**config.mk**
```make
export PLATFORM = ihp-sg13g2
export DESIGN_NAME = varwidth_fifo_withpre
export DESIGN_NICKNAME = d
export VERILOG_FILES = /design/src/rtl/varwidth_fifo_withpre.sv
export SDC_FILE = /design/constraint.sdc
export NUM_CORES = 2
export LEC_CHECK = 0
export ABC_AREA = 1
export BUFFER_PORTS_ARGS = -buffer_cell sg13g2_buf_2
export CORE_UTILIZATION = 31
export DETAILED_ROUTE_END_ITERATION = 10
export HOLD_SLACK_MARGIN = 0.05
export PLACE_DENSITY = 0.48
export SETUP_SLACK_MARGIN = 0.15
export SYNTH_ARGS = -nofsm -noshare
export SYNTH_HDL_FRONTEND = slang
export SYNTH_SLANG_ARGS = --single-unit
```
**constraint.sdc**
```tcl
create_clock -name wr_clk -period 7.38 [get_ports wr_clk]
set_input_delay 1.107 -clock wr_clk [delete_from_list [all_inputs] [get_ports wr_clk]]
set_output_delay 1.107 -clock wr_clk [all_outputs]
set_load 0.02 [all_outputs]
```
**src/rtl/varwidth_fifo_withpre.sv**
```systemverilog
// Pre/post-trigger sample capture buffer with 10-bit to byte readout.
// Holds a window of pre-trigger history, fills after trigger, then streams.
module varwidth_fifo_withpre #(
  parameter int number_samples = 100
) (
  input  logic        wr_clk,
  input  logic        rst,
  input  logic [9:0]  wr_data,
  input  logic        wr_ce,
  input  logic [31:0] wr_circular_depth,
  input  logic        wr_trigger,
  output logic        wr_full,
  output logic [7:0]  rd_data,
  input  logic        rd_ce,
  input  logic        rd_clk
);

  localparam int N  = number_samples;
  localparam int AW = (N > 1) ? $clog2(N) : 1;
  localparam int CW = $clog2(N + 1);
  localparam int B  = N * 10 / 8;
  localparam int BW = $clog2(B + 1);

  typedef enum logic [1:0] {PRE, POST, DONE} state_t;

  state_t        state;
  logic [9:0]    mem [N];
  logic [AW-1:0] wp;
  logic [AW-1:0] start;
  logic [CW-1:0] count;
  logic [CW-1:0] d;
  logic [AW-1:0] start_win;
  logic          we;

  logic [AW-1:0] rd_ptr;
  logic [2:0]    rd_pos;
  logic [BW-1:0] rd_idx;
  logic [AW-1:0] nptr;
  logic [2:0]    npos;
  logic [AW-1:0] a_addr;
  logic [AW-1:0] b_addr;
  logic [19:0]   cat;
  logic [4:0]    sh;
  logic [7:0]    nbyte;

  // rd_clk shares the wr_clk source and is not used internally
  logic unused_rd_clk;
  assign unused_rd_clk = rd_clk;

  function automatic logic [AW-1:0] inc(input logic [AW-1:0] a);
    return (a == AW'(N - 1)) ? '0 : a + 1'b1;
  endfunction

  function automatic logic [AW-1:0] addr(
    input logic [AW-1:0] p,
    input int            off
  );
    int t;
    t = int'(p) + off;
    if (t >= N) t = t - N;
    return AW'(t);
  endfunction

  // effective pre-trigger depth and the window start it implies
  always_comb begin
    int s;
    d = (wr_circular_depth > 32'(N - 1))
      ? CW'(N - 1) : wr_circular_depth[CW-1:0];
    s = int'(wp) + 1 + N - int'(d);
    if (s >= N) s = s - N;
    if (s >= N) s = s - N;
    start_win = AW'(s);
  end

  assign we = !rst && wr_ce && (state != DONE);

  // sample storage, contents survive reset
  always_ff @(posedge wr_clk) begin
    if (we) mem[wp] <= wr_data;
  end

  // next readout byte: two adjacent samples, window picked by position
  always_comb begin
    npos   = (rd_pos == 3'd4) ? 3'd0 : rd_pos + 3'd1;
    nptr   = (rd_pos == 3'd4) ? addr(rd_ptr, 4) : rd_ptr;
    a_addr = addr(nptr, (npos == 3'd0) ? 0 : int'(npos) - 1);
    b_addr = addr(nptr, (npos == 3'd4) ? 3 : int'(npos));
    cat    = {mem[a_addr], mem[b_addr]};
    sh     = {1'b0, npos, 1'b0} + 5'd2;
    nbyte  = 8'(cat >> sh);
  end

  // capture FSM and byte packer
  always_ff @(posedge wr_clk) begin
    if (rst) begin
      state   <= PRE;
      wp      <= '0;
      start   <= '0;
      count   <= '0;
      wr_full <= 1'b0;
      rd_data <= 8'h00;
      rd_ptr  <= '0;
      rd_pos  <= '0;
      rd_idx  <= '0;
    end else begin
      unique case (state)
        PRE: begin
          if (wr_trigger) begin
            state <= POST;
            if (wr_ce) begin
              wp    <= inc(wp);
              count <= count + 1'b1;
              if (count == CW'(N - 1)) begin
                state   <= DONE;
                wr_full <= 1'b1;
                rd_data <= mem[start][9:2];
                rd_ptr  <= start;
              end
            end
          end else if (wr_ce) begin
            wp <= inc(wp);
            if (count < d) begin
              count <= count + 1'b1;
            end else begin
              count <= d;
              start <= start_win;
            end
          end
        end
        POST: begin
          if (wr_ce) begin
            wp    <= inc(wp);
            count <= count + 1'b1;
            if (count == CW'(N - 1)) begin
              state   <= DONE;
              wr_full <= 1'b1;
              rd_data <= mem[start][9:2];
              rd_ptr  <= start;
            end
          end
        end
        default: begin
          if (rd_ce && (rd_idx < BW'(B))) begin
            rd_idx  <= rd_idx + 1'b1;
            rd_ptr  <= nptr;
            rd_pos  <= npos;
            rd_data <= (rd_idx == BW'(B - 1)) ? 8'h00 : nbyte;
          end
        end
      endcase
    end
  end

endmodule

```
==> flow_summary.toml <==
[run_status]
status = "finished with violations"
violations = "max-fanout violations"

[clocking]
cts_resized = 0
cts-htree-levels = 5
postCtsSetupRepairBufs = 0
clock-sinks = 1056
path_clk_slew_ps = 30
cts_buffer_depth = 4
clk_latency_ps = 460
numCtsBuffers = 182
cts_tree = "built"
holdBufCountCts = 0
cts_root_buf = "buf_16"

[logic_synthesis]
yosysSeqAreaShare_pct = 39.6
ys_ff_latch = 1056
synthesis.instances = 10500
synthFlopType = "dfrbpq_1"
synth.avg_cell_area_sq_um = 12.4
synth_cell_types = 36
ys_warn_count = 1
syn_area_sq_um = 130000

[final_layout]
syn_to_final_growth_pct = 10.4
design_area_sq_um = 144000
fillCellCount = 28300
finalNonFillerCells = 11700
drive_gt1_share_pct = 2.70
fin_util_pct = 34.4
num-nets-final = 11700

[worst_setup_path]
critPathLaunchType = "flip-flop"
critPathCaptureType = "flip-flop"
cp_slowest_cell = "nand2_2"
crit_top_cell = "nand3_1"
arrival_ps = 5280
cp_top_family = "simple AND/OR/NAND/NOR gates"
crit_type = "reg2reg"
worstPathMaxFanout = 8
cp_slowest_stage_delay_ps = 550
cp.required_ps = 7690
cp_num_buf_inv = 8

[timing]
worstMarginPinSlew_ps = 1340
period_needed_ps = 4970
drv_fanout = 2
whs_ps = 285
max_freq_mhz = 201
relSlewSlack_pct = 46.6
min_period_over_period_pct = 67.3
hold_violations = 0
fin_tns_setup_ps = 0
rsz0062_at_grt = "false"
setup_viol = 0
timing.final.max_slew_violations = 0
finClkSkew_ps = 25.4

[floorplan]
std_cell_rows = 171
fp.coreArea_sq_um = 419000
start_util_pct = 31.1
tap_cells = 0
num_io_pins = 57
die_w_microns = 684
die_area_sq_um = 468000
die_y_microns = 684

[detailed_routing]
drt_iter0_markers = 5732
viasPerCell = 6.35
wl_metal3_microns = 187000
wire_per_inst_microns = 34.9
ant_nets = 0
vias = 74100
wl_metal2_microns = 193000
first_pass_iters = 7
wl_metal4_microns = 27200
drcViolationCount = 0
routed_wl_microns = 408000

[place]
placed_cell_area_sq_um = 135000
place_hpwl_microns = 327000
gp_congestion = 0.534
placed_cells = 11500
portBuffers = 55

[global_route]
grt_pass1_vias = 69400
grt_max_degree = 17
grt_pass1_wl_microns = 570000
gr-usage-all-layers_pct = 10.9
overflow = 0
antenna_found_initial = 4

[power_and_ir_drop]
leakagePower_uw = 17.6
power.density_nw_per_um2 = 98.1
vdd_drop_max_mv = 7.57

[run]
cap_violations = 0

[hold_path]
hold_path_class = "reg2reg"
[Yosys cell counts (62+ instances only)]
cell / number / area [sq um]
buf_1: 1179 / 8560
nand2b_1: 103 / 934
o21ai_1: 2297 / 20800
nand3_1: 713 / 6470
dfrbpq_1: 1056 / 51700
nor3_1: 74 / 671
buf_8: 62 / 1460
a21oi_1: 925 / 8390
nand2_1: 2506 / 18200
nor2_1: 612 / 4440
buf_2: 92 / 835
inv_1: 584 / 3180
[kinds of logic after synthesis]
family	count (synthesis)	share of synthesized area, %
mux	41	0.570
flops	1056	39.6
other cells	1	0.00556
buf+inv	1977	11.8
simple gates	4113	24.4
xor+xnor	39	0.434
compound gates	3294	23.1
[where the power goes]
group,internal [uW],switching [uW]
clock network,3710,1960
logic,144,387
registers,7860,47.8
[final timing paths]
kind / startpoint / endpoint / slack, ps / depth (start not counted)
max: rd_pos[2]$_SDFFE_PP0P_ / rd_data[7]$_SDFFE_PP0P_ / 2410 / 27
min: mem[25][0]$_DFFE_PP_ / mem[25][0]$_DFFE_PP_ / 280 / 2
max reg2reg: rd_pos[2]$_SDFFE_PP0P_ / rd_data[7]$_SDFFE_PP0P_ / 2410 / 27
min reg2reg: mem[25][0]$_DFFE_PP_ / mem[25][0]$_DFFE_PP_ / 280 / 2
[stage by stage]
step	power, uW	setup slack, ps
6_report	14100	2410
5_1_grt	14500	1970
4_1_cts	14200	2430
3_5_place_dp	8490	2450
3_3_place_gp	8490	2450
2_1_floorplan	8300	4140
[tightest hold or removal path: cells and delay by family (launching register included)]
kind | cells | cell delay, ps
DFF | 1 | 170
and+or+nand+nor | 1 | 40
AOI/OAI and AO/OA | 1 | 40
[sequential cells by signal, summed over array words and instances (netlist names), named ones only]
register	flops
count	7
rd_ptr	7
start	7
mem	1000
rd_idx	7
rd_data	8
rd_pos	3
wp	7
state	2
wr_full	1
[metal layers]
layer / vias up / global-route usage, % / share of wire [%]
Metal2: 34700 / 24.9 / 47
Metal5: - / 0.0123 / 0.18
Metal3: 2977 / 18.3 / 46
Metal4: 71 / 0.817 / 6.7
Metal1: 36400 / - / -
[area by class of cell]
cell class	count	area (sq um)	share of cell area (%)
Timing Repair Buffer	1276	9360	6.50
Sequential cell	1056	51700	35.9
Multi-Input combinational cell	7487	63300	44.0
Clock buffer	188	8530	5.92
Clock inverter	2	10.9	0.00756
Tie cell	1056	7660	5.32
Inverter	601	3370	2.34
Antenna cell	7	38.1	0.0265
[cell usage in the layout (no fill, tap or decap), types with 29 or more instances in the layout]
cell,count
buf_16,188
nand2b_1,103
o21ai_1,2297
nand2_1,2506
nor3_1,74
nand3_1,713
dfrbpq_1,1056
nor2_1,612
buf_2,57
inv_1,586
buf_1,1219
nand2_2,29
mux2_1,41
a21oi_1,925
tiehi,1056
(Power assumes the default switching activity.)
